The PDK used here is IHP SG13G2 with a modified .lib file: the timing, capacitance and power values were changed, while the .lef, .gds and wire RC files are unchanged. All results below are for the modified .lib, and differ from what the original PDK gives.

`src/rtl/lorenz_decryptor.sv`:
```
// Lorenz keystream decryptor: XORs cipher pixels with bytes from a key FIFO
// and streams one frame of decrypted pixels per start pulse.
module lorenz_decryptor #(
   parameter int FRAME_PIXELS = 4096,
   parameter int KEY_DEPTH    = 16
) (
   input  logic                         clk,
   input  logic                         rst,
   input  logic                         start,
   input  logic [7:0]                   s_axis_key_tdata,
   input  logic                         s_axis_key_tvalid,
   output logic                         s_axis_key_tready,
   input  logic [7:0]                   s_axis_cipher_tdata,
   input  logic                         s_axis_cipher_tvalid,
   output logic                         s_axis_cipher_tready,
   output logic [7:0]                   m_axis_pixel_tdata,
   output logic                         m_axis_pixel_tvalid,
   input  logic                         m_axis_pixel_tready,
   output logic                         m_axis_pixel_tlast,
   output logic                         done,
   output logic [$clog2(KEY_DEPTH):0]   key_level
);

   localparam int AW = $clog2(KEY_DEPTH);
   localparam int LW = AW + 1;
   localparam int CW = $clog2(FRAME_PIXELS);

   typedef enum logic [1:0] {IDLE, RUN, DRAIN, DONE} state_t;

   state_t         state, state_nx;
   logic [7:0]     mem [KEY_DEPTH];
   logic [AW-1:0]  wr_ptr, rd_ptr;
   logic [LW-1:0]  level;
   logic [CW-1:0]  count;
   logic           push, pop, final_px, out_hs;

   assign s_axis_key_tready    = (level != LW'(KEY_DEPTH));
   assign push                 = s_axis_key_tvalid && s_axis_key_tready;
   assign s_axis_cipher_tready = (state == RUN) && (level != '0) &&
                                 (!m_axis_pixel_tvalid || m_axis_pixel_tready);
   assign pop                  = s_axis_cipher_tvalid && s_axis_cipher_tready;
   assign final_px             = (count == CW'(FRAME_PIXELS - 1));
   assign out_hs               = m_axis_pixel_tvalid && m_axis_pixel_tready;
   assign key_level            = level;

   always_ff @(posedge clk) begin
      if (push) begin
         mem[wr_ptr] <= s_axis_key_tdata;
      end
   end

   // Pointers wrap naturally because the depth is a power of two.
   always_ff @(posedge clk) begin
      if (rst) begin
         wr_ptr <= '0;
         rd_ptr <= '0;
         level  <= '0;
      end else begin
         if (push) wr_ptr <= wr_ptr + 1'b1;
         if (pop)  rd_ptr <= rd_ptr + 1'b1;
         if (push && !pop)      level <= level + 1'b1;
         else if (!push && pop) level <= level - 1'b1;
      end
   end

   always_ff @(posedge clk) begin
      if (rst) begin
         m_axis_pixel_tdata  <= '0;
         m_axis_pixel_tvalid <= 1'b0;
         m_axis_pixel_tlast  <= 1'b0;
      end else if (pop) begin
         m_axis_pixel_tdata  <= s_axis_cipher_tdata ^ mem[rd_ptr];
         m_axis_pixel_tvalid <= 1'b1;
         m_axis_pixel_tlast  <= final_px;
      end else if (out_hs) begin
         m_axis_pixel_tvalid <= 1'b0;
         m_axis_pixel_tlast  <= 1'b0;
      end
   end

   always_ff @(posedge clk) begin
      if (rst) begin
         count <= '0;
      end else if (state == IDLE && start) begin
         count <= '0;
      end else if (pop) begin
         count <= count + 1'b1;
      end
   end

   always_ff @(posedge clk) begin
      if (rst) state <= IDLE;
      else     state <= state_nx;
   end

   always_comb begin
      state_nx = state;
      done     = 1'b0;
      unique case (state)
         IDLE:  if (start) state_nx = RUN;
         RUN:   if (pop && final_px) state_nx = DRAIN;
         DRAIN: if (out_hs && m_axis_pixel_tlast) state_nx = DONE;
         DONE: begin
            done     = 1'b1;
            state_nx = IDLE;
         end
         default: state_nx = IDLE;
      endcase
   end

endmodule

```
`config.mk`:
```
export PLATFORM = ihp-sg13g2
export DESIGN_NAME = lorenz_decryptor
export DESIGN_NICKNAME = d
export VERILOG_FILES = /design/src/rtl/lorenz_decryptor.sv
export SDC_FILE = /design/constraint.sdc
export NUM_CORES = 1
export LEC_CHECK = 0
export ABC_CLOCK_PERIOD_IN_PS = 1000
export BUFFER_PORTS_ARGS = -buffer_cell sg13g2_buf_2
export CAP_MARGIN = 20
export CELL_PAD_IN_SITES_DETAIL_PLACEMENT = 0
export CELL_PAD_IN_SITES_GLOBAL_PLACEMENT = 1
export CORE_AREA = 24 24 202 205
export CTS_CLUSTER_DIAMETER = 30
export DETAILED_ROUTE_END_ITERATION = 10
export DIE_AREA = 0 0 226 229
export LIB_FILES = /design/modified/sg13g2_stdcell_typ_1p20V_25C.lib
export PLACE_DENSITY = 0.86
export SETUP_SLACK_MARGIN = 0.1
export SLEW_MARGIN = 20
export SYNTH_ARGS = -nofsm -noshare
export SYNTH_HDL_FRONTEND = slang
export SYNTH_SLANG_ARGS = --single-unit
```
`constraint.sdc`:
```
create_clock -name clk -period 1 [get_ports clk]
set_input_delay 0.1 -clock clk [delete_from_list [all_inputs] [get_ports clk]]
set_output_delay 0.1 -clock clk [all_outputs]
set_load 0.02 [all_outputs]
```
`ihp-sg13g2_excerpts/config.mk`:
```
# From ihp-sg13g2/config.mk (excerpt)
# A value set with ?= is a default, which the design's own settings replace.
export DONT_USE_CELLS += \
sg13g2_lgcp_1 \
sg13g2_sighold \
sg13g2_slgcp_1 \
sg13g2_dfrbp_2
export MIN_ROUTING_LAYER    ?= Metal2
export MAX_ROUTING_LAYER    ?= Metal5
```
`ihp-sg13g2_excerpts/tech.lef`:
```
# From ihp-sg13g2/lef/sg13g2_tech.lef (excerpt)
LAYER Metal1
  TYPE ROUTING ;
  DIRECTION HORIZONTAL ;
  PITCH 0.42 ;
  WIDTH 0.16 ;
END Metal1
LAYER Metal2
  TYPE ROUTING ;
  DIRECTION VERTICAL ;
  PITCH 0.48 ;
  WIDTH 0.20 ;
END Metal2
LAYER Metal3
  TYPE ROUTING ;
  DIRECTION HORIZONTAL ;
  PITCH 0.42 ;
  WIDTH 0.20 ;
END Metal3
LAYER Metal4
  TYPE ROUTING ;
  DIRECTION VERTICAL ;
  PITCH 0.48 ;
  WIDTH 0.20 ;
END Metal4
LAYER Metal5
  TYPE ROUTING ;
  DIRECTION HORIZONTAL ;
  PITCH 0.42 ;
  WIDTH 0.20 ;
END Metal5
# From ihp-sg13g2/lef/sg13g2_stdcell.lef (excerpt)
SITE CoreSite
  CLASS CORE ;
  SIZE 0.48 BY 3.78 ;
END CoreSite
```
`ihp-sg13g2_excerpts/setRC.tcl`:
```
# From ihp-sg13g2/setRC.tcl (excerpt)
# kohm/um and pF/um, for estimates until the routed wires are extracted.
set_layer_rc -layer Metal2 -resistance 2.53519E-03 -capacitance 1.69121E-04
set_layer_rc -layer Metal3 -resistance 1.54329E-03 -capacitance 1.82832E-04
set_layer_rc -layer Metal4 -resistance 6.31424E-04 -capacitance 1.66454E-04
set_layer_rc -layer Metal5 -resistance 6.84051E-04 -capacitance 8.57431E-05
set_wire_rc -signal -resistance 2.07259E-03 -capacitance 1.73072E-04
set_wire_rc -clock -resistance 2.48603E-03 -capacitance 1.44812E-04
```
`ihp-sg13g2_excerpts/modified/cells.lib`:
```
/* modified .lib (not the original values) */
/* Excerpt of the modified library that the flow read. It holds, for a selection of cell families,
   the type with the most instances after synthesis of run 1. Some cells of the worst setup path
   after layout of run 1 are included. Some of that path's arcs have their delay table, with only
   the index points near the path's slews and loads. Of an arc's conditions, only those that set its
   delay on the path are kept. The other tables are samples, cut to their first index points.
   Everything else is left out. */
/* /design/modified/sg13g2_stdcell_typ_1p20V_25C.lib (modified) */
library (sg13g2_stdcell_typ_1p20V_25C) {
  delay_model : table_lookup;
  capacitive_load_unit (1,pf);
  leakage_power_unit : "1pW";
  time_unit : "1ns";
  voltage_unit : "1V";
  input_threshold_pct_fall : 50;
  input_threshold_pct_rise : 50;
  nom_voltage : 1.2;
  output_threshold_pct_fall : 50;
  output_threshold_pct_rise : 50;
  slew_lower_threshold_pct_fall : 20;
  slew_lower_threshold_pct_rise : 20;
  slew_upper_threshold_pct_fall : 80;
  slew_upper_threshold_pct_rise : 80;
  power_lut_template (POWER_7x7ds1) {
    variable_1 : input_transition_time;
    variable_2 : total_output_net_capacitance;
  }
  lu_table_template (TIMING_DELAY_7x7ds1) {
    variable_1 : input_net_transition;
    variable_2 : total_output_net_capacitance;
  }
  power_lut_template (passive_POWER_7x1ds1) {
    variable_1 : input_transition_time;
  }
  cell (sg13g2_a21o_2) {
    area : 14.5152;
    pin (X) {
      direction : "output";
      function : "((A1*A2)+B1)";
      timing () {
        related_pin : "A1";
        timing_sense : positive_unate;
        timing_type : combinational;
        when : "!B1";
        cell_rise (TIMING_DELAY_7x7ds1) {
          index_1 ("0.0186, 0.0966");
          index_2 ("0.001, 0.0468");
          values ( \
            "0.0682347, 0.129356", \
            "0.0979687, 0.159556" \
          );
        }
      }
    }
    pin (A1) {
      direction : "input";
      capacitance : 0.00257987;
    }
    pin (A2) {
      direction : "input";
      capacitance : 0.00257422;
    }
    pin (B1) {
      direction : "input";
      capacitance : 0.00244619;
    }
  }
  cell (sg13g2_a22oi_1) {
    area : 10.8486;
    cell_leakage_power : 119.424;
    pin (Y) {
      direction : "output";
      function : "!((A1*A2)+(B1*B2))";
    }
    pin (A1) {
      direction : "input";
      capacitance : 0.00276221;
    }
    pin (A2) {
      direction : "input";
      capacitance : 0.00275516;
    }
    pin (B1) {
      direction : "input";
      capacitance : 0.0027037;
    }
    pin (B2) {
      direction : "input";
      capacitance : 0.0026837;
    }
  }
  cell (sg13g2_and2_1) {
    area : 9.072;
    cell_leakage_power : 83.9421;
    pin (X) {
      direction : "output";
      function : "(A*B)";
      timing () {
        related_pin : "A";
        timing_sense : positive_unate;
        timing_type : combinational;
        cell_rise (TIMING_DELAY_7x7ds1) {
          index_1 ("0.0186, 0.0966, 0.174");
          index_2 ("0.001, 0.0234, 0.039");
          values ( \
            "0.079557, 0.162098, 0.214542", \
            "0.118185, 0.201894, 0.254246", \
            "0.143533, 0.228234, 0.280858" \
          );
        }
      }
    }
    pin (A) {
      direction : "input";
      capacitance : 0.00241543;
    }
    pin (B) {
      direction : "input";
      capacitance : 0.00240931;
    }
  }
  cell (sg13g2_buf_1) {
    area : 7.2576;
    cell_leakage_power : 93.7694;
    pin (X) {
      direction : "output";
      function : "A";
      internal_power () {
        related_pin : "A";
        rise_power (POWER_7x7ds1) {
          index_1 ("0.0186, 0.0966, 0.174");
          index_2 ("0.001, 0.0234, 0.039");
          values ( \
            "0.00611443, 0.00655313, 0.00654186", \
            "0.00582406, 0.00618365, 0.00626582", \
            "0.00586471, 0.0061285, 0.00613772" \
          );
        }
      }
    }
    pin (A) {
      direction : "input";
      capacitance : 0.00196915;
    }
  }
  cell (sg13g2_buf_2) {
    area : 9.072;
    pin (X) {
      direction : "output";
      function : "A";
      timing () {
        related_pin : "A";
        timing_sense : positive_unate;
        timing_type : combinational;
        cell_rise (TIMING_DELAY_7x7ds1) {
          index_1 ("0.0186, 0.0966, 0.174");
          index_2 ("0.001, 0.0468");
          values ( \
            "0.0420512, 0.0946515", \
            "0.0701313, 0.123542", \
            "0.0882998, 0.142822" \
          );
        }
      }
    }
    pin (A) {
      direction : "input";
      capacitance : 0.00227876;
    }
  }
  cell (sg13g2_buf_8) {
    area : 23.5872;
    pin (X) {
      direction : "output";
      function : "A";
      timing () {
        related_pin : "A";
        timing_sense : positive_unate;
        timing_type : combinational;
        cell_rise (TIMING_DELAY_7x7ds1) {
          index_1 ("0.0186, 0.0966, 0.174");
          index_2 ("0.001, 0.1872");
          values ( \
            "0.0419028, 0.0965332", \
            "0.0702589, 0.125771", \
            "0.088707, 0.145692" \
          );
        }
      }
    }
    pin (A) {
      direction : "input";
      capacitance : 0.00745223;
    }
  }
  cell (sg13g2_dfrbpq_1) {
    area : 48.9888;
    cell_leakage_power : 418.623;
    pin (Q) {
      direction : "output";
      function : "IQ";
    }
    pin (CLK) {
      direction : "input";
      capacitance : 0.0034898;
      internal_power () {
        rise_power (passive_POWER_7x1ds1) {
          index_1 ("0.0186, 0.0966");
          values ( \
            "0.0106049, 0.0102341" \
          );
        }
      }
    }
    pin (D) {
      direction : "input";
      capacitance : 0.00178872;
    }
    pin (RESET_B) {
      direction : "input";
      capacitance : 0.00640919;
    }
    ff (IQ,IQN) {
      clear : "RESET_B'";
      clocked_on : "CLK";
      next_state : "D";
    }
  }
  cell (sg13g2_dfrbpq_2) {
    area : 50.8032;
    pin (Q) {
      direction : "output";
      function : "IQ";
      timing () {
        related_pin : "CLK";
        timing_sense : non_unate;
        timing_type : rising_edge;
        cell_fall (TIMING_DELAY_7x7ds1) {
          index_1 ("0.0186, 0.0966, 0.174");
          index_2 ("0.001, 0.0468, 0.078");
          values ( \
            "0.110085, 0.151252, 0.17439", \
            "0.134886, 0.176005, 0.199169", \
            "0.151594, 0.192709, 0.215876" \
          );
        }
      }
    }
    pin (CLK) {
      direction : "input";
      capacitance : 0.00350162;
    }
    pin (D) {
      direction : "input";
      capacitance : 0.00179333;
    }
    pin (RESET_B) {
      direction : "input";
      capacitance : 0.00646471;
    }
    ff (IQ,IQN) {
      clear : "RESET_B'";
      clocked_on : "CLK";
      next_state : "D";
    }
  }
  cell (sg13g2_inv_1) {
    area : 5.4432;
    cell_leakage_power : 40.322;
    pin (Y) {
      direction : "output";
      function : "!(A)";
      timing () {
        related_pin : "A";
        timing_sense : negative_unate;
        timing_type : combinational;
        cell_rise (TIMING_DELAY_7x7ds1) {
          index_1 ("0.0186, 0.0966");
          index_2 ("0.001, 0.0234, 0.039");
          values ( \
            "0.0158348, 0.0653706, 0.0986655", \
            "0.0306717, 0.0980818, 0.132703" \
          );
        }
      }
    }
    pin (A) {
      direction : "input";
      capacitance : 0.00361299;
    }
  }
  cell (sg13g2_mux2_1) {
    area : 18.144;
    cell_leakage_power : 192.144;
    pin (X) {
      direction : "output";
      function : "(!S*A0)+(S*A1)";
      timing () {
        related_pin : "S";
        timing_sense : negative_unate;
        timing_type : combinational;
        when : "(A0 * !A1)";
        cell_fall (TIMING_DELAY_7x7ds1) {
          index_1 ("0.0186, 0.0966");
          index_2 ("0.001, 0.0234");
          values ( \
            "0.167714, 0.247668", \
            "0.20811, 0.287976" \
          );
        }
      }
      internal_power () {
        related_pin : "S";
        rise_power (POWER_7x7ds1) {
          index_1 ("0.0186, 0.0966, 0.174");
          index_2 ("0.001, 0.0234");
          values ( \
            "0.00671681, 0.00699845", \
            "0.00664922, 0.00691658", \
            "0.00662613, 0.0068411" \
          );
        }
      }
    }
    pin (A0) {
      direction : "input";
      capacitance : 0.0035591;
    }
    pin (A1) {
      direction : "input";
      capacitance : 0.0036923;
    }
    pin (S) {
      direction : "input";
      capacitance : 0.0064644;
    }
  }
  cell (sg13g2_nand2_1) {
    area : 7.2576;
    cell_leakage_power : 74.746;
    pin (Y) {
      direction : "output";
      function : "!(A*B)";
    }
    pin (A) {
      direction : "input";
      capacitance : 0.00369399;
    }
    pin (B) {
      direction : "input";
      capacitance : 0.00381199;
    }
  }
  cell (sg13g2_nand2b_1) {
    area : 9.072;
    pin (Y) {
      direction : "output";
      function : "!(!A_N*B)";
      timing () {
        related_pin : "B";
        timing_sense : negative_unate;
        timing_type : combinational;
        cell_rise (TIMING_DELAY_7x7ds1) {
          index_1 ("0.0186, 0.0966");
          index_2 ("0.001, 0.0234");
          values ( \
            "0.0219716, 0.0760092", \
            "0.0439649, 0.112416" \
          );
        }
      }
    }
    pin (A_N) {
      direction : "input";
      capacitance : 0.00286999;
    }
    pin (B) {
      direction : "input";
      capacitance : 0.00387247;
    }
  }
  cell (sg13g2_nor2_1) {
    area : 7.2576;
    cell_leakage_power : 59.7049;
    pin (Y) {
      direction : "output";
      function : "!(A+B)";
    }
    pin (A) {
      direction : "input";
      capacitance : 0.00279743;
    }
    pin (B) {
      direction : "input";
      capacitance : 0.00268554;
    }
  }
  cell (sg13g2_nor4_2) {
    area : 21.7728;
    pin (Y) {
      direction : "output";
      function : "!(A+B+C+D)";
      timing () {
        related_pin : "A";
        timing_sense : negative_unate;
        timing_type : combinational;
        cell_rise (TIMING_DELAY_7x7ds1) {
          index_1 ("0.0186, 0.0966, 0.174");
          index_2 ("0.001, 0.0468, 0.078");
          values ( \
            "0.082291, 0.285724, 0.422166", \
            "0.101128, 0.304969, 0.4419", \
            "0.113452, 0.319424, 0.45651" \
          );
        }
      }
    }
    pin (A) {
      direction : "input";
      capacitance : 0.00529817;
    }
    pin (B) {
      direction : "input";
      capacitance : 0.00525979;
    }
    pin (C) {
      direction : "input";
      capacitance : 0.0052183;
    }
    pin (D) {
      direction : "input";
      capacitance : 0.00509125;
    }
  }
  cell (sg13g2_o21ai_1) {
    area : 9.072;
    cell_leakage_power : 87.3816;
    pin (Y) {
      direction : "output";
      function : "!((A1+A2)*B1)";
      timing () {
        related_pin : "A1";
        timing_sense : negative_unate;
        timing_type : combinational;
        cell_rise (TIMING_DELAY_7x7ds1) {
          index_1 ("0.0186, 0.0966");
          index_2 ("0.001, 0.0234");
          values ( \
            "0.0641678, 0.214682", \
            "0.0915344, 0.245791" \
          );
        }
      }
    }
    pin (A1) {
      direction : "input";
      capacitance : 0.00438302;
    }
    pin (A2) {
      direction : "input";
      capacitance : 0.00434278;
    }
    pin (B1) {
      direction : "input";
      capacitance : 0.00417252;
    }
  }
  cell (sg13g2_or4_2) {
    area : 16.3296;
    cell_leakage_power : 149.675;
    pin (X) {
      direction : "output";
      function : "(A+B+C+D)";
      timing () {
        related_pin : "A";
        timing_sense : positive_unate;
        timing_type : combinational;
        cell_rise (TIMING_DELAY_7x7ds1) {
          index_1 ("0.0186, 0.0966, 0.174");
          index_2 ("0.001, 0.0468");
          values ( \
            "0.0777149, 0.153337", \
            "0.123099, 0.198971", \
            "0.156137, 0.23381" \
          );
        }
      }
    }
    pin (A) {
      direction : "input";
      capacitance : 0.00305582;
    }
    pin (B) {
      direction : "input";
      capacitance : 0.0029692;
    }
    pin (C) {
      direction : "input";
      capacitance : 0.00293156;
    }
    pin (D) {
      direction : "input";
      capacitance : 0.00282989;
    }
  }
  cell (sg13g2_tiehi) {
    area : 7.2576;
    cell_leakage_power : 51.0982;
    pin (L_HI) {
      direction : "output";
      function : "1";
    }
  }
  cell (sg13g2_xor2_1) {
    area : 14.5152;
    cell_leakage_power : 96.1048;
    pin (X) {
      direction : "output";
      function : "(A^B)";
      timing () {
        related_pin : "A";
        timing_sense : non_unate;
        timing_type : combinational;
        cell_rise (TIMING_DELAY_7x7ds1) {
          index_1 ("0.0186, 0.0966");
          index_2 ("0.001, 0.0234, 0.039");
          values ( \
            "0.0540281, 0.175414, 0.25855", \
            "0.0803524, 0.205866, 0.289273" \
          );
        }
      }
    }
    pin (A) {
      direction : "input";
      capacitance : 0.00591763;
    }
    pin (B) {
      direction : "input";
      capacitance : 0.00528968;
    }
  }
}
```
The following results are with the modified .lib, not the original.
======== Word-level counts from Yosys, hierarchy flattened ========
Memory sizes are Yosys's and may differ from the RTL's. A register that Yosys moved wholly into a read port is not among the register bits.
Index checks and enable logic that the tools add are counted.
cells by class
  $add $sub $neg .......................... 5
  muxes and demuxes ....................... 14
  reduce and logical (&&, ||, !) cells .... 20
  equal/unequal tests ..................... 8
  bitwise gates (word level) .............. 1
operators by type and width
  operator                 count
  $add A12 B1 Y12 const B  1
  $eq A12 B12 Y1 const B   1
  $logic_and A1 B1 Y1      10
  $mux W5                  2
  $add A4 B1 Y4 const B    2
  $mux W4                  2
  $pmux W2 S4              1
  $xor A8 B8 Y8            1
  $mux W1                  6
  $mux W2                  3
  $add A5 B1 Y5 const B    1
  $ne A5 B5 Y1 const B     1
  $reduce_bool A5 Y1       1
  $sub A5 B1 Y5 const B    1
  $eq A2 B2 Y1 const B     2
  $ne A2 B2 Y1 const B     2
  $reduce_bool A2 Y1       2
  $logic_not A1 Y1         3
  $reduce_and A3 Y1        1
  $eq A2 B1 Y1 const B     1
  $logic_not A2 Y1         1
  $ne A2 B1 Y1 const B     1
  $reduce_or A2 Y1         1
  $logic_or A1 B1 Y1       1
storage, ports and cells
  word-level logic and storage cells ...... 57
  output and inout bits ................... 18
  bits in registers ....................... 37
  bits of input ports ..................... 22
  memories kept ........................... 1
  memory bits (writable) .................. 128
memories
  memory  words  bits a word  read ports  clocked after Yosys merged registers in  wr ports  RTL line  source
  mem     16     8            1           1                                        1         31        logic [7:0] mem [KEY_DEPTH];

======== Longest topological paths before layout ========
Gate-level depths: netlist of run 1.
  depth after elaboration ................. 7
  depth in mapped cells ................... 9
  mapped depth without buffers ............ 5

======== Worst setup path after synthesis of run 1 ========
Ideal clock, no wire load.
  path kind ............................... register to register
  start point ............................. reg level[0] (netlist: key_level[0])
  end point ............................... reg level[1] (netlist: key_level[1])
  setup time .............................. 0.079 ns
  cell stages (with the launch flop) ...... 8
  buffers on the path ..................... 2
  clock period less this slack ............ 1.065 ns
  required time ........................... 0.921 ns
  arrival time ............................ 0.986 ns
  path slack .............................. -0.065 ns
  path through ............................ dfrbpq_1 -> buf_16 -> or4_2 -> nor2_2 -> buf_8 -> o21ai_1 -> mux2_1 -> mux2_1
between the ends
  cells in the longest elaborated chain, start to end .. 7
  elaborated cells between the ends (all ways) .. 15
  classes of those cells .................. add/sub: 2; eq/ne: 1; mux: 2; reduce/logical: 10
ends and longest elaborated chain
  item                                                   RTL line  source
  start, declared                                        33        logic [LW-1:0] level;
  start signal, assigned                                 61        if (push && !pop) level <= level + 1'b1;
  start signal, assigned                                 62        else if (!push && pop) level <= level - 1'b1;
  branches (longest 7 deep; another with $sub A5 B1 Y5)  -
Several ways; the timed one is not identified. The select of a mux whose other input is x is not followed.
A chain may end at the register's enable or synchronous reset.

======== Worst setup path after layout of run 1 ========
  start point ............................. reg level[0] (netlist: key_level[0])
  end point ............................... mem mem[6][6]
between the ends
  cells in the longest elaborated chain, start to end .. 4
ends and longest elaborated chain
  item                           RTL line  source
  $ne A5 B5 Y1                   37        assign s_axis_key_tready = (level != LW'(KEY_DEPTH));
  $logic_and A1 B1 Y1            38        assign push = s_axis_key_tvalid && s_axis_key_tready;
  $mux W1                        47        if (push) begin
  $mux W1 (not written as such)  48        mem[wr_ptr] <= s_axis_key_tdata;
  end, declared                  31
No other way between the ends.

======== Cells and area after synthesis of run 1, for the excerpt's cell types ========
instances and area
  library cell                   count  area (µm²)
  dfrbpq_1                       169    8279.1
  mux2_1                         134    2431.3
  buf_1                          32     232.2
  nor2_1                         31     225.0
  a22oi_1                        18     195.3
  nand2_1                        17     123.4
  buf_2                          16     145.2
  xor2_1                         14     203.2
  and2_1                         13     117.9
  o21ai_1                        11     99.8
  inv_1                          6      32.7
  buf_8                          5      117.9
  nand2b_1                       5      45.4
  nor4_2                         1      21.8
  or4_2                          1      16.3
  a21o_2                         1      14.5
  tiehi                          1      7.3
  types not in the excerpt (17)  127    2333.3
  total                          602    14641.5

======== Slew, load and delay along the final worst setup path of run 1 ========
Loads are pin plus wire capacitance. Wire resistance can move a delay away from a plain table lookup.
launch
  path kind ............................... register to register
  clock arrival at the launching flip-flop .. 0.2554 ns
arcs
  library cell  pins      edge in and out  input wire delay (ns)  input transition (ns)  load capacitance (pF)  cell delay (ns)
  dfrbpq_2      CLK to Q  rise to fall     0.0000                 0.0229                 0.0165                 0.1253
  nor4_2        A to Y    fall to rise     0.0002                 0.0252                 0.0098                 0.1227
  buf_2         A to X    rise to rise     0.0002                 0.1031                 0.0191                 0.0926
  a21o_2        A1 to X   rise to rise     0.0002                 0.0384                 0.0386                 0.1253
  nor3_2        C to Y    rise to fall     0.0013                 0.0736                 0.0218                 0.0510
  buf_1         A to X    fall to fall     0.0000                 0.0477                 0.0043                 0.0549
  nand2b_1      B to Y    fall to rise     0.0000                 0.0181                 0.0036                 0.0280
  buf_2         A to X    rise to rise     0.0000                 0.0240                 0.0268                 0.0733
  buf_8         A to X    rise to rise     0.0004                 0.0479                 0.0671                 0.0710
  mux2_1        S to X    rise to fall     0.0020                 0.0347                 0.0052                 0.1910
end of the path
  arrival time ............................ 1.1950 ns
  required time ........................... 1.1674 ns
  path slack .............................. -0.0276 ns

The following results are with the modified .lib, not the original.
==> metrics.txt, run 1 <==
# TYPE chip_impl_metric gauge
chip_impl_info{name="clk_root_buffer_cell",value="buf_8"} 1
chip_impl_metric{name="power.share.switching",unit="%"} 17.4
chip_impl_metric{name="post_synth_inst_count",unit=""} 602
chip_impl_metric{name="dpl-instance-area",unit="µm²"} 16500
chip_impl_metric{name="num_io_pins",unit=""} 40
chip_impl_metric{name="synth_compound_gate_area_share",unit="%"} 3.22
chip_impl_metric{name="fin_crit_sh",unit="%"} 103
chip_impl_metric{name="power_frac_seq",unit="%"} 52.6
chip_impl_metric{name="areaGrowthSynthToFinish",unit="%"} 38.8
chip_impl_metric{name="finalSetupTns",unit="ns"} -0.335
chip_impl_metric{name="timing.reg2reg.setup_slack",unit="ns"} -0.03
chip_impl_metric{name="chip_width",unit="µm"} 226
chip_impl_metric{name="via_per_inst",unit=""} 5.81
chip_impl_metric{name="grt_overflow",unit=""} 0
chip_impl_metric{name="finalCriticalPeriod",unit="ns"} 1.03
chip_impl_metric{name="count_of_final_hold_check_violations",unit=""} 0
chip_impl_metric{name="cells_after_dpl",unit=""} 864
chip_impl_info{name="run_status",value="finished with violations"} 1
chip_impl_metric{name="port_buffers",unit=""} 39
chip_impl_metric{name="timing.clock.skew",unit="ns"} 0.00806
chip_impl_metric{name="firstDrtPassIters",unit=""} 4
chip_impl_metric{name="critical_path_buf_inv_count",unit=""} 4
chip_impl_metric{name="cts.reportedPaths.clkPinSlew",unit="ns"} 0.02
chip_impl_metric{name="grt_start_max_net_pins",unit=""} 17
chip_impl_metric{name="synth_area_per_cell",unit="µm²"} 24.3
chip_impl_metric{name="wirelength_metal2",unit="µm"} 16900
chip_impl_metric{name="clock_sink_count",unit=""} 169
chip_impl_metric{name="slew_violations",unit=""} 0
chip_impl_metric{name="die_area",unit="µm²"} 51800
chip_impl_metric{name="max-slew-margin-rel",unit="%"} 90.6
chip_impl_metric{name="wl_metal3",unit="µm"} 12000
chip_impl_metric{name="muxShareOfSynthArea",unit="%"} 24.9
chip_impl_metric{name="worst-endpoint-required",unit="ns"} 1.17
chip_impl_metric{name="start_util",unit="%"} 46.4
chip_impl_metric{name="p_int",unit="mW"} 15.5
chip_impl_info{name="critical_path.top_delay_family",value="buffers and inverters"} 1
chip_impl_metric{name="post-route-util",unit="%"} 64.4
chip_impl_metric{name="critical_path.max_fanout",unit=""} 5
chip_impl_metric{name="ctsLongestPathBuffers",unit=""} 3
chip_impl_metric{name="worst_voltage_drop_across_the_vdd_grid",unit="µV"} 17600
chip_impl_metric{name="switching_power_of_the_nets",unit="mW"} 3.27
chip_impl_info{name="critical_path.cell_chain",value="nor4_2 > buf_2 > a21o_2 > nor3_2 > buf_1 > nand2b_1 > buf_2 > buf_8 > mux2_1"} 1
chip_impl_metric{name="insertion_delay",unit="ns"} 0.26
chip_impl_info{name="holdCritPathClass",value="in -> reg"} 1
chip_impl_metric{name="gr-usage-all-layers",unit="%"} 7.64
chip_impl_metric{name="drt_first_iter_violations",unit=""} 406
chip_impl_metric{name="worstMarginPinSlew",unit="ns"} 0.235
chip_impl_metric{name="routabilityCongestion",unit=""} 0.500
chip_impl_metric{name="floorplan.core_area",unit="µm²"} 31600
chip_impl_metric{name="dp_hpwl",unit="µm"} 20100
chip_impl_info{name="highest-signal-layer",value="Metal5"} 1
chip_impl_metric{name="num_tap_cells",unit=""} 0
chip_impl_metric{name="max_stage_delay_on_crit_path",unit="ns"} 0.19
chip_impl_metric{name="power_frac_clock",unit="%"} 39.4
chip_impl_metric{name="synth.ff_latch_count",unit=""} 169
chip_impl_metric{name="vias_in_the_first_global_route",unit=""} 6129
chip_impl_info{name="failing_checks",value="max-fanout violations, negative setup slack"} 1
chip_impl_metric{name="synth_sequential_area_ratio",unit="%"} 56.5
chip_impl_info{name="critical_path_source_type",value="flop"} 1
chip_impl_metric{name="comb_power_share",unit="%"} 7.9
chip_impl_info{name="critPathMostFrequentCell",value="buf_2"} 1
chip_impl_info{name="cts_tree",value="built"} 1
chip_impl_metric{name="fanout_violations",unit=""} 1
chip_impl_metric{name="ant_nets",unit=""} 0
chip_impl_metric{name="wl_per_cell",unit="µm"} 30.1
chip_impl_metric{name="setup_ws",unit="ns"} -0.0276
chip_impl_info{name="synth_comb_area_leader",value="multiplexers"} 1
chip_impl_info{name="grt_setup_unrepaired",value="yes"} 1
chip_impl_metric{name="die_y",unit="µm"} 229
chip_impl_metric{name="n_antenna_cell",unit=""} 0
chip_impl_metric{name="nNetsFinal",unit=""} 1019
chip_impl_info{name="critPathKind",value="reg -> reg"} 1
chip_impl_metric{name="maxClockFrequency",unit="MHz"} 973
chip_impl_metric{name="power_density",unit="nW/µm²"} 925
chip_impl_metric{name="max_capacitance_violation_count",unit=""} 0
chip_impl_metric{name="rows",unit=""} 47
chip_impl_metric{name="yosys.area_share.xor_xnor",unit="%"} 2.68
chip_impl_metric{name="mappedNetlistArea",unit="µm²"} 14600
chip_impl_metric{name="htree_num_levels",unit=""} 5
chip_impl_metric{name="antenna_found_initial",unit=""} 0
chip_impl_metric{name="vias",unit=""} 5831
chip_impl_metric{name="finalHoldWorstSlack",unit="ns"} 0.0278
chip_impl_metric{name="cts_made_buffers",unit=""} 49
chip_impl_info{name="master_of_the_slowest_instance_on_the_critical_path",value="mux2_1"} 1
chip_impl_metric{name="fraction_of_final_layout_cells_with_drive_strength_greater_than_1",unit="%"} 25.0
chip_impl_metric{name="synth_simple_gate_area_share",unit="%"} 7.47
chip_impl_metric{name="ys.warnings.count",unit=""} 1
chip_impl_metric{name="length_of_routed_metal4_wiring",unit="µm"} 1390
chip_impl_metric{name="finalNonFillerCells",unit=""} 1004
chip_impl_metric{name="setup_viol_count_final",unit=""} 33
chip_impl_metric{name="worstPathArrival",unit="ns"} 1.20
chip_impl_metric{name="drc",unit=""} 0
chip_impl_info{name="worstSetupEndpointType",value="flop"} 1
chip_impl_metric{name="postRouteWirelength",unit="µm"} 30200
chip_impl_metric{name="p_leak",unit="nW"} 775
chip_impl_metric{name="layout.cell_area.non_filler",unit="µm²"} 20300
chip_impl_metric{name="synth_cell_types",unit=""} 34
chip_impl_metric{name="global_route_wire_length_before_repair",unit="µm"} 44400
## final timing paths
kind                                           startpoint                                 end  cells after the start
worst max register to register  key_level[0]$_SDFFE_PP0P_                 mem[6][6]$_DFFE_PP_                      9
worst min register to register      count[8]$_SDFFE_PP0P_               count[8]$_SDFFE_PP0P_                      2
worst max-delay path            key_level[0]$_SDFFE_PP0P_                 mem[6][6]$_DFFE_PP_                      9
worst min-delay path               s_axis_cipher_tdata[5]  m_axis_pixel_tdata[5]$_SDFFE_PP0P_                      3
## metrics by stage
stage	setup WS (ns)	total power [mW]
global placement	-0.107	11.0
finish	-0.0276	18.8
CTS	-0.00659	18.7
global route	-0.0979	19.3
detailed placement	-0.138	11.1
floorplan	-0.0333	10.8
## routing by layer
layer,vias up,track usage [%]
Metal1,2952,-
Metal2,2713,20.1
Metal4,2,0.498
Metal5,-,0
Metal3,164,11.1
## registers in the layout, summed over array words and instances, names as in the netlist, named ones only
register,cells
mem,128
m_axis_pixel_tlast,1
key_level,5
count,12
wr_ptr,4
m_axis_pixel_tvalid,1
rd_ptr,4
m_axis_pixel_tdata,8
state,2
## synth_stat cells
cell,n,area [µm²]
o21ai_1,11,99.8
nand3_1,11,99.8
nor2b_1,8,72.6
a21o_1,2,25.4
tiehi,1,7.26
nor2_2,1,10.9
xnor2_1,13,189
or4_2,1,16.3
dfrbpq_1,169,8280
or2_1,1,9.07
nand2_1,17,123
mux2_1,134,2430
nor4_2,1,21.8
inv_1,6,32.7
nor2b_2,1,12.7
buf_8,5,118
xor2_1,14,203
nand2b_1,5,45.4
a21oi_1,15,136
nor2_1,31,225
nor3_2,1,16.3
and4_1,3,43.5
a22oi_1,18,195
and3_1,6,76.2
buf_2,16,145
buf_16,1,45.4
nor3_1,8,72.6
nand4_1,7,76.2
nor4_1,5,54.4
and2_1,13,118
buf_1,32,232
buf_4,12,174
mux4_1,32,1220
a21o_2,1,14.5
## final cells by class
type / count / area (µm²)
fill: 1353 / 11200
sequential: 169 / 8290
multi-input combinational: 360 / 5770
timing repair buffer: 242 / 3450
clock buffer: 49 / 1500
tie: 169 / 1230
clock inverter: 9 / 49.0
inverter: 6 / 32.7
## tightest hold or removal path: stages
cell	delay [ns]
buf_2	0.04
xor2_1	0.07
a21oi_1	0.05
## kinds of logic after synthesis
logic type	after synthesis
flip-flops	169
other	1
AO/OA/AOI/OAI	47
buffers and inverters	72
XOR/XNOR	27
multiplexers	166
AND/OR/NAND/NOR	120
## power by group through the flow
| stage | combinational (mW) | sequential [mW] | clock, mW |
|---|---|---|---|
| global route | 1.61 | 9.94 | 7.78 |
| finish | 1.49 | 9.89 | 7.41 |
| global placement | 1.10 | 9.92 | 0 |
| CTS | 1.34 | 9.89 | 7.46 |
| detailed placement | 1.14 | 9.95 | 0 |
| floorplan | 0.939 | 9.85 | 0 |
## timing repair
item                                    4_1_cts  5_1_grt
hold endpoints to repair                      5        0
resized for setup                           177       54
endpoints found under the setup margin      156      165
hold buffers                                  3        0
setup buffers                                50       29
pin swaps                                    51       42
## cells in the final DEF (no fill, tap or decap), types with 3 or more instances in the layout
cell | synthesis | final
buf_2 | 16 | 76
and3_1 | 6 | 4
nand2_1 | 17 | 7
nand2_2 | 0 | 10
nand3_1 | 11 | 11
dfrbpq_1 | 169 | 162
dlygate4sd3_1 | 0 | 3
tiehi | 1 | 169
mux2_1 | 134 | 134
inv_1 | 6 | 15
xor2_1 | 14 | 14
mux4_1 | 32 | 32
xnor2_1 | 13 | 13
nor2b_1 | 8 | 8
a21oi_2 | 0 | 3
nor3_2 | 1 | 5
nor2_1 | 31 | 26
nand2b_1 | 5 | 3
buf_16 | 1 | 29
o21ai_1 | 11 | 11
nand4_1 | 7 | 7
nor4_2 | 1 | 5
buf_4 | 12 | 5
buf_8 | 5 | 94
nor2_2 | 1 | 6
nor3_1 | 8 | 4
dfrbpq_2 | 0 | 7
and2_1 | 13 | 11
a22oi_1 | 18 | 18
buf_1 | 32 | 84
a21oi_1 | 15 | 12
No activity file was read; power rests on OpenSTA's default activity.
==> inputs of run 2 (changes only) <==
==> constraint.sdc (replaced) <==
create_clock -name clk -period 1 [get_ports clk]
set_input_delay 0.1 -clock clk [delete_from_list [all_inputs] [get_ports clk]]
set_output_delay 0.1 -clock clk [all_outputs]
set_load 0.01 [all_outputs]
The following results are with the modified .lib, not the original.
==> run 2 against run 1 <==
The flow still finishes with violations (max-fanout violations, negative setup slack). Global-route usage shrank 0.59 points. Routed wire length shrank 8.0%. Combinational power shrank 8%. Worst setup slack gained 0.0019 ns. Maximum frequency grew 0.18%. Cell area shrank 4.0%. Flip-flop and latch count is the same. Register-to-register slack is essentially flat. Critical path type unchanged. Largest cell class unchanged. Highest routed layer unchanged.
==> metrics.txt, run 2 (synthesized netlist as in run 1, its figures left out) <==
# TYPE chip_impl_metric gauge
chip_impl_info{name="run_status",value="finished with violations"} 1
chip_impl_info{name="failing_checks",value="max-fanout violations, negative setup slack"} 1
chip_impl_metric{name="vias",unit=""} 5616
chip_impl_metric{name="ctsLongestPathBuffers",unit=""} 3
chip_impl_metric{name="insertion_delay",unit="ns"} 0.26
chip_impl_metric{name="max-slew-margin-rel",unit="%"} 92.5
chip_impl_metric{name="rows",unit=""} 47
chip_impl_metric{name="drc",unit=""} 0
chip_impl_metric{name="timing.clock.skew",unit="ns"} 0.00776
chip_impl_info{name="critPathKind",value="reg -> reg"} 1
chip_impl_metric{name="fraction_of_final_layout_cells_with_drive_strength_greater_than_1",unit="%"} 22.9
chip_impl_metric{name="num_tap_cells",unit=""} 0
chip_impl_metric{name="timing.reg2reg.setup_slack",unit="ns"} -0.03
chip_impl_info{name="final_common_cell",value="tiehi"} 1
chip_impl_metric{name="firstDrtPassIters",unit=""} 4
chip_impl_metric{name="worstPathArrival",unit="ns"} 1.19
chip_impl_metric{name="n_antenna_cell",unit=""} 0
chip_impl_metric{name="num_io_pins",unit=""} 40
chip_impl_metric{name="die_y",unit="µm"} 229
chip_impl_metric{name="power_density",unit="nW/µm²"} 958
chip_impl_metric{name="setup_ws",unit="ns"} -0.0257
chip_impl_metric{name="htree_num_levels",unit=""} 5
chip_impl_metric{name="totalPowerFinal",unit="mW"} 18.7
chip_impl_metric{name="antenna_found_initial",unit=""} 0
chip_impl_metric{name="maxClockFrequency",unit="MHz"} 975
chip_impl_metric{name="worst_voltage_drop_across_the_vdd_grid",unit="µV"} 15600
chip_impl_metric{name="via_per_inst",unit=""} 5.78
chip_impl_metric{name="finalNonFillerCells",unit=""} 972
chip_impl_metric{name="worst-endpoint-required",unit="ns"} 1.17
chip_impl_metric{name="finalCriticalPeriod",unit="ns"} 1.03
chip_impl_info{name="min_from",value="s_axis_cipher_tdata[4]"} 1
chip_impl_metric{name="clock_sink_count",unit=""} 169
chip_impl_metric{name="layout.cell_area.non_filler",unit="µm²"} 19500
chip_impl_metric{name="routabilityCongestion",unit=""} 0.481
chip_impl_info{name="top_regs",value="mem x128, count x12, m_axis_pixel_tdata x8"} 1
chip_impl_metric{name="vias_in_the_first_global_route",unit=""} 5936
chip_impl_metric{name="critical_path.max_fanout",unit=""} 6
chip_impl_metric{name="finalHoldWorstSlack",unit="ns"} 0.0256
chip_impl_metric{name="nNetsFinal",unit=""} 986
chip_impl_info{name="critical_path_source_type",value="flop"} 1
chip_impl_metric{name="slew_violations",unit=""} 0
chip_impl_info{name="cts_tree",value="built"} 1
chip_impl_info{name="largest_register",value="mem"} 1
chip_impl_info{name="beginning_of_the_worst_register_to_register_path",value="key_level[0]$_SDFFE_PP0P_"} 1
chip_impl_metric{name="fanout_violations",unit=""} 1
chip_impl_metric{name="start_util",unit="%"} 46.4
chip_impl_metric{name="dpl-instance-area",unit="µm²"} 16400
chip_impl_info{name="worstSetupEndpointType",value="flop"} 1
chip_impl_info{name="clk_root_buffer_cell",value="buf_8"} 1
chip_impl_info{name="grt_setup_unrepaired",value="yes"} 1
chip_impl_metric{name="cts_made_buffers",unit=""} 49
chip_impl_metric{name="fin_crit_sh",unit="%"} 103
chip_impl_metric{name="global_route_wire_length_before_repair",unit="µm"} 42000
chip_impl_metric{name="largest_register_ffs",unit=""} 128
chip_impl_metric{name="ant_nets",unit=""} 0
chip_impl_info{name="holdCritPathClass",value="in -> reg"} 1
chip_impl_metric{name="die_area",unit="µm²"} 51800
chip_impl_info{name="layout_common_cells",value="tiehi (169), dfrbpq_1 (161), mux2_1 (134)"} 1
chip_impl_metric{name="worstMarginPinSlew",unit="ns"} 0.187
chip_impl_metric{name="port_buffers",unit=""} 39
chip_impl_metric{name="areaGrowthSynthToFinish",unit="%"} 33.3
chip_impl_info{name="critical_path.reg2reg.endpoint",value="mem[10][1]$_DFFE_PP_"} 1
chip_impl_metric{name="floorplan.core_area",unit="µm²"} 31600
chip_impl_info{name="timing.critical_path.from",value="key_level[0]$_SDFFE_PP0P_"} 1
chip_impl_metric{name="gr-usage-all-layers",unit="%"} 7.05
chip_impl_metric{name="p_leak",unit="nW"} 799
chip_impl_metric{name="grt_overflow",unit=""} 0
chip_impl_metric{name="count_of_final_hold_check_violations",unit=""} 0
chip_impl_metric{name="chip_width",unit="µm"} 226
chip_impl_metric{name="drt_first_iter_violations",unit=""} 286
chip_impl_metric{name="r2r.worst_path.cells",unit=""} 9
chip_impl_info{name="crit_end",value="mem[10][1]$_DFFE_PP_"} 1
chip_impl_metric{name="wl_per_cell",unit="µm"} 28.6
chip_impl_metric{name="postRouteWirelength",unit="µm"} 27800
chip_impl_metric{name="cells_after_dpl",unit=""} 859
chip_impl_metric{name="max_capacitance_violation_count",unit=""} 0
chip_impl_metric{name="grt_start_max_net_pins",unit=""} 17
chip_impl_metric{name="dp_hpwl",unit="µm"} 19600
chip_impl_metric{name="cts.reportedPaths.clkPinSlew",unit="ns"} 0.02
chip_impl_metric{name="setup_viol_count_final",unit=""} 29
[run 2: metal layers]
metal	routed length [µm]	GRT usage, %
Metal2	15600	18.7
Metal5	43	0
Metal3	10700	10.1
Metal4	1440	0.463
[run 2: power by group]
group          internal [mW]  switching, mW
Sequential              9.61          0.284
Combinational          0.741          0.625
Clock                   5.11           2.33
[run 2: final cells by class]
class / count / area [µm²]
fillers: 1412 / 12000
repair buffers: 209 / 2640
clock inverters: 9 / 49.0
flip-flops and latches: 169 / 8290
tie cells: 169 / 1230
clock buffers: 50 / 1510
inverters: 6 / 32.7
multi-input cells: 360 / 5760
[run 2: critical path, cell delays in order, from the launching register on]
cell and delay, ns:
dfrbpq_2 0.12, nor4_2 0.13, buf_2 0.09, a21o_2 0.11, buf_2 0.06, nor3_2 0.03
buf_2 0.08, nand2_2 0.05, buf_8 0.07, mux2_1 0.19
[run 2: timing repair]
action                                 4_1_cts  5_1_grt
cloned                                       0        0
gates resized for setup                    119       69
endpoints found under the hold margin        4        0
pin swaps                                   48       42
setup buffers                               26       26
hold buffers                                 2        0
setup endpoints to repair                  155      164
[run 2: worst min-delay path by stage]
stage                                         end  slack (ns)  cells past startpoint
6_report       m_axis_pixel_tdata[4]$_SDFFE_PP0P_        0.03                      3
5_1_grt        m_axis_pixel_tdata[4]$_SDFFE_PP0P_      -0.006                      3
4_1_cts        m_axis_pixel_tdata[4]$_SDFFE_PP0P_      0.0007                      3
3_5_place_dp      m_axis_pixel_tlast$_SDFFE_PP0P_        0.21                      2
3_3_place_gp      m_axis_pixel_tlast$_SDFFE_PP0P_        0.21                      2
2_1_floorplan               state[1]$_SDFFE_PP0P_        0.21                      2
[run 2: through the flow]
step | TNS [ns] | util (%) | worst slack [ns]
global placement | -0.828 | 52.0 | -0.122
detailed placement | -1.66 | 52.0 | -0.150
floorplan | -0.0208 | - | -0.0208
CTS | 0 | 59.9 | 0.0149
finish | -0.302 | 61.8 | -0.0257
global route | -2.93 | 61.8 | -0.0949
==> inputs of run 3 (changes only) <==
- RECOVER_POWER: not set -> 50
The following results are with the modified .lib, not the original.
==> run 3 against run 2 <==
The run still ends with max-fanout violations, negative setup slack unresolved. Clock skew down 0.0014 ns. First-iteration DRC count down 5.9%. Worst setup slack better by 0.0046 ns. Cell count unchanged. Sequential share of layout area up 0.31 points. Worst hold slack worse by 0.0014 ns. Largest cell class unchanged.
==> metrics.txt, run 3 (synthesized netlist as in run 1, its figures left out) <==
# TYPE chip_impl_metric gauge
chip_impl_info{name="run_status",value="finished with violations"} 1
chip_impl_info{name="failing_checks",value="max-fanout violations, negative setup slack"} 1
chip_impl_metric{name="maxClockFrequency",unit="MHz"} 979
chip_impl_metric{name="fanout_violations",unit=""} 1
chip_impl_info{name="worstSetupEndpointType",value="flop"} 1
chip_impl_metric{name="power.share.switching",unit="%"} 17.4
chip_impl_metric{name="vias_in_the_first_global_route",unit=""} 5936
chip_impl_metric{name="cts_made_buffers",unit=""} 49
chip_impl_metric{name="switching_power_of_the_nets",unit="mW"} 3.24
chip_impl_metric{name="setup_ws",unit="ns"} -0.0211
chip_impl_metric{name="ctsLongestPathBuffers",unit=""} 3
chip_impl_metric{name="num_io_pins",unit=""} 40
chip_impl_metric{name="dpl-instance-area",unit="µm²"} 16400
chip_impl_metric{name="clock_sink_count",unit=""} 169
chip_impl_metric{name="nNetsFinal",unit=""} 986
chip_impl_metric{name="drc",unit=""} 0
chip_impl_metric{name="max_capacitance_violation_count",unit=""} 0
chip_impl_metric{name="setup_viol_count_final",unit=""} 16
chip_impl_metric{name="largest_register_ffs",unit=""} 128
chip_impl_info{name="layout_common_cells",value="tiehi (169), dfrbpq_1 (161), mux2_1 (134)"} 1
chip_impl_metric{name="n_antenna_cell",unit=""} 0
chip_impl_metric{name="critical_path.max_fanout",unit=""} 7
chip_impl_metric{name="worstMarginPinSlew",unit="ns"} 0.186
chip_impl_metric{name="finalNonFillerCells",unit=""} 972
chip_impl_info{name="largest_register",value="mem"} 1
chip_impl_metric{name="firstDrtPassIters",unit=""} 4
chip_impl_metric{name="post-route-util",unit="%"} 61.4
chip_impl_metric{name="worst-endpoint-required",unit="ns"} 1.17
chip_impl_metric{name="dp_hpwl",unit="µm"} 19600
chip_impl_metric{name="finalCriticalPeriod",unit="ns"} 1.02
chip_impl_metric{name="via_per_inst",unit=""} 5.78
chip_impl_info{name="final_common_cell",value="tiehi"} 1
chip_impl_metric{name="drt_first_iter_violations",unit=""} 269
chip_impl_metric{name="finalSetupTns",unit="ns"} -0.111
chip_impl_metric{name="fraction_of_final_layout_cells_with_drive_strength_greater_than_1",unit="%"} 20.7
chip_impl_metric{name="cells_after_dpl",unit=""} 859
chip_impl_metric{name="fin_crit_sh",unit="%"} 102
chip_impl_metric{name="gr-usage-all-layers",unit="%"} 7.05
chip_impl_metric{name="grt_start_max_net_pins",unit=""} 17
chip_impl_info{name="grt_setup_unrepaired",value="yes"} 1
chip_impl_metric{name="slew_violations",unit=""} 0
chip_impl_metric{name="global_route_wire_length_before_repair",unit="µm"} 42000
chip_impl_metric{name="chip_width",unit="µm"} 226
chip_impl_metric{name="power_density",unit="nW/µm²"} 964
chip_impl_metric{name="routabilityCongestion",unit=""} 0.481
chip_impl_metric{name="port_buffers",unit=""} 39
chip_impl_metric{name="rows",unit=""} 47
chip_impl_metric{name="insertion_delay",unit="ns"} 0.26
chip_impl_metric{name="areaGrowthSynthToFinish",unit="%"} 32.3
chip_impl_info{name="cts_tree",value="built"} 1
chip_impl_metric{name="totalPowerFinal",unit="mW"} 18.7
chip_impl_metric{name="htree_num_levels",unit=""} 5
chip_impl_metric{name="start_util",unit="%"} 46.4
chip_impl_metric{name="timing.clock.skew",unit="ns"} 0.00640
chip_impl_metric{name="p_int",unit="mW"} 15.4
chip_impl_metric{name="p_leak",unit="nW"} 801
chip_impl_info{name="top_regs",value="mem x128, count x12, m_axis_pixel_tdata x8"} 1
chip_impl_metric{name="wl_per_cell",unit="µm"} 28.5
chip_impl_metric{name="floorplan.core_area",unit="µm²"} 31600
chip_impl_metric{name="count_of_final_hold_check_violations",unit=""} 0
chip_impl_metric{name="vias",unit=""} 5617
chip_impl_metric{name="antenna_found_initial",unit=""} 0
chip_impl_metric{name="die_y",unit="µm"} 229
chip_impl_metric{name="grt_overflow",unit=""} 0
chip_impl_info{name="critPathKind",value="reg -> reg"} 1
chip_impl_metric{name="layout.cell_area.non_filler",unit="µm²"} 19400
chip_impl_metric{name="power_frac_seq",unit="%"} 53.0
chip_impl_metric{name="power_frac_clock",unit="%"} 39.9
chip_impl_info{name="holdCritPathClass",value="in -> reg"} 1
chip_impl_metric{name="num_tap_cells",unit=""} 0
chip_impl_metric{name="worst_voltage_drop_across_the_vdd_grid",unit="µV"} 15600
chip_impl_metric{name="max-slew-margin-rel",unit="%"} 92.6
chip_impl_metric{name="worstPathArrival",unit="ns"} 1.19
chip_impl_metric{name="die_area",unit="µm²"} 51800
chip_impl_info{name="clk_root_buffer_cell",value="buf_8"} 1
chip_impl_metric{name="cts.reportedPaths.clkPinSlew",unit="ns"} 0.02
chip_impl_info{name="critical_path_source_type",value="flop"} 1
chip_impl_metric{name="comb_power_share",unit="%"} 7.1
chip_impl_metric{name="postRouteWirelength",unit="µm"} 27700
chip_impl_metric{name="ant_nets",unit=""} 0
[run 3: through the flow]
stage	hold slack, ns	setup WS, ns
2_1_floorplan	0.207	-0.0208
3_3_place_gp	0.210	-0.122
3_5_place_dp	0.215	-0.150
4_1_cts	0.000657	0.0149
5_1_grt	-0.00596	-0.0949
6_report	0.0243	-0.0211
[run 3: layer usage]
layer / GRT usage (%) / up-vias / routed length (µm)
Metal3: 10.1 / 146 / 10800
Metal5: 0 / - / 0
Metal4: 0.463 / 0 / 1420
Metal2: 18.7 / 2589 / 15500
Metal1: - / 2882 / -
[run 3: final cells by class]
| cell class | instances | area, µm² |
|---|---|---|
| clock inverter | 9 | 49.0 |
| clock buffer | 50 | 1510 |
| fill | 1434 | 12200 |
| tie | 169 | 1230 |
| inverter | 6 | 32.7 |
| timing repair buffer | 209 | 2500 |
| sequential | 169 | 8290 |
| multi-input combinational | 360 | 5760 |
[run 3: power groups by stage]
stage	Sequential (mW)	Combinational (mW)	Clock (mW)
2_1_floorplan	9.84	0.937	0
3_3_place_gp	9.93	1.09	0
3_5_place_dp	9.94	1.12	0
4_1_cts	9.89	1.23	7.46
5_1_grt	9.93	1.46	7.82
6_report	9.89	1.33	7.45
[run 3: final timing paths]
kind                                                       from                                 end  slack [ns]  depth (start not counted)
worst max-delay path                                       flop  m_axis_pixel_tdata[0]$_SDFFE_PP0P_       -0.02                          7
worst min-delay path                     s_axis_cipher_tdata[4]  m_axis_pixel_tdata[4]$_SDFFE_PP0P_        0.02                          3
worst max register to register                             flop  m_axis_pixel_tdata[0]$_SDFFE_PP0P_       -0.02                          7
worst min register to register  m_axis_pixel_tlast$_SDFFE_PP0P_     m_axis_pixel_tlast$_SDFFE_PP0P_        0.22                          2
[run 3: timing repair]
action                                 4_1_cts  5_1_grt
endpoints found under the hold margin        4        0
gates resized for setup                    119       69
setup buffers                               26       26
cloned                                       0        0
hold buffers                                 2        0
pin swaps                                   48       42
setup endpoints to repair                  155      164
[run 3: worst max-delay path, stage by stage, from the launching register on]
cell	delay, ns
dfrbpq_2	0.16
buf_16	0.07
buf_1	0.07
mux4_1	0.28
a22oi_1	0.08
and2_1	0.13
xor2_1	0.10
a21oi_1	0.05
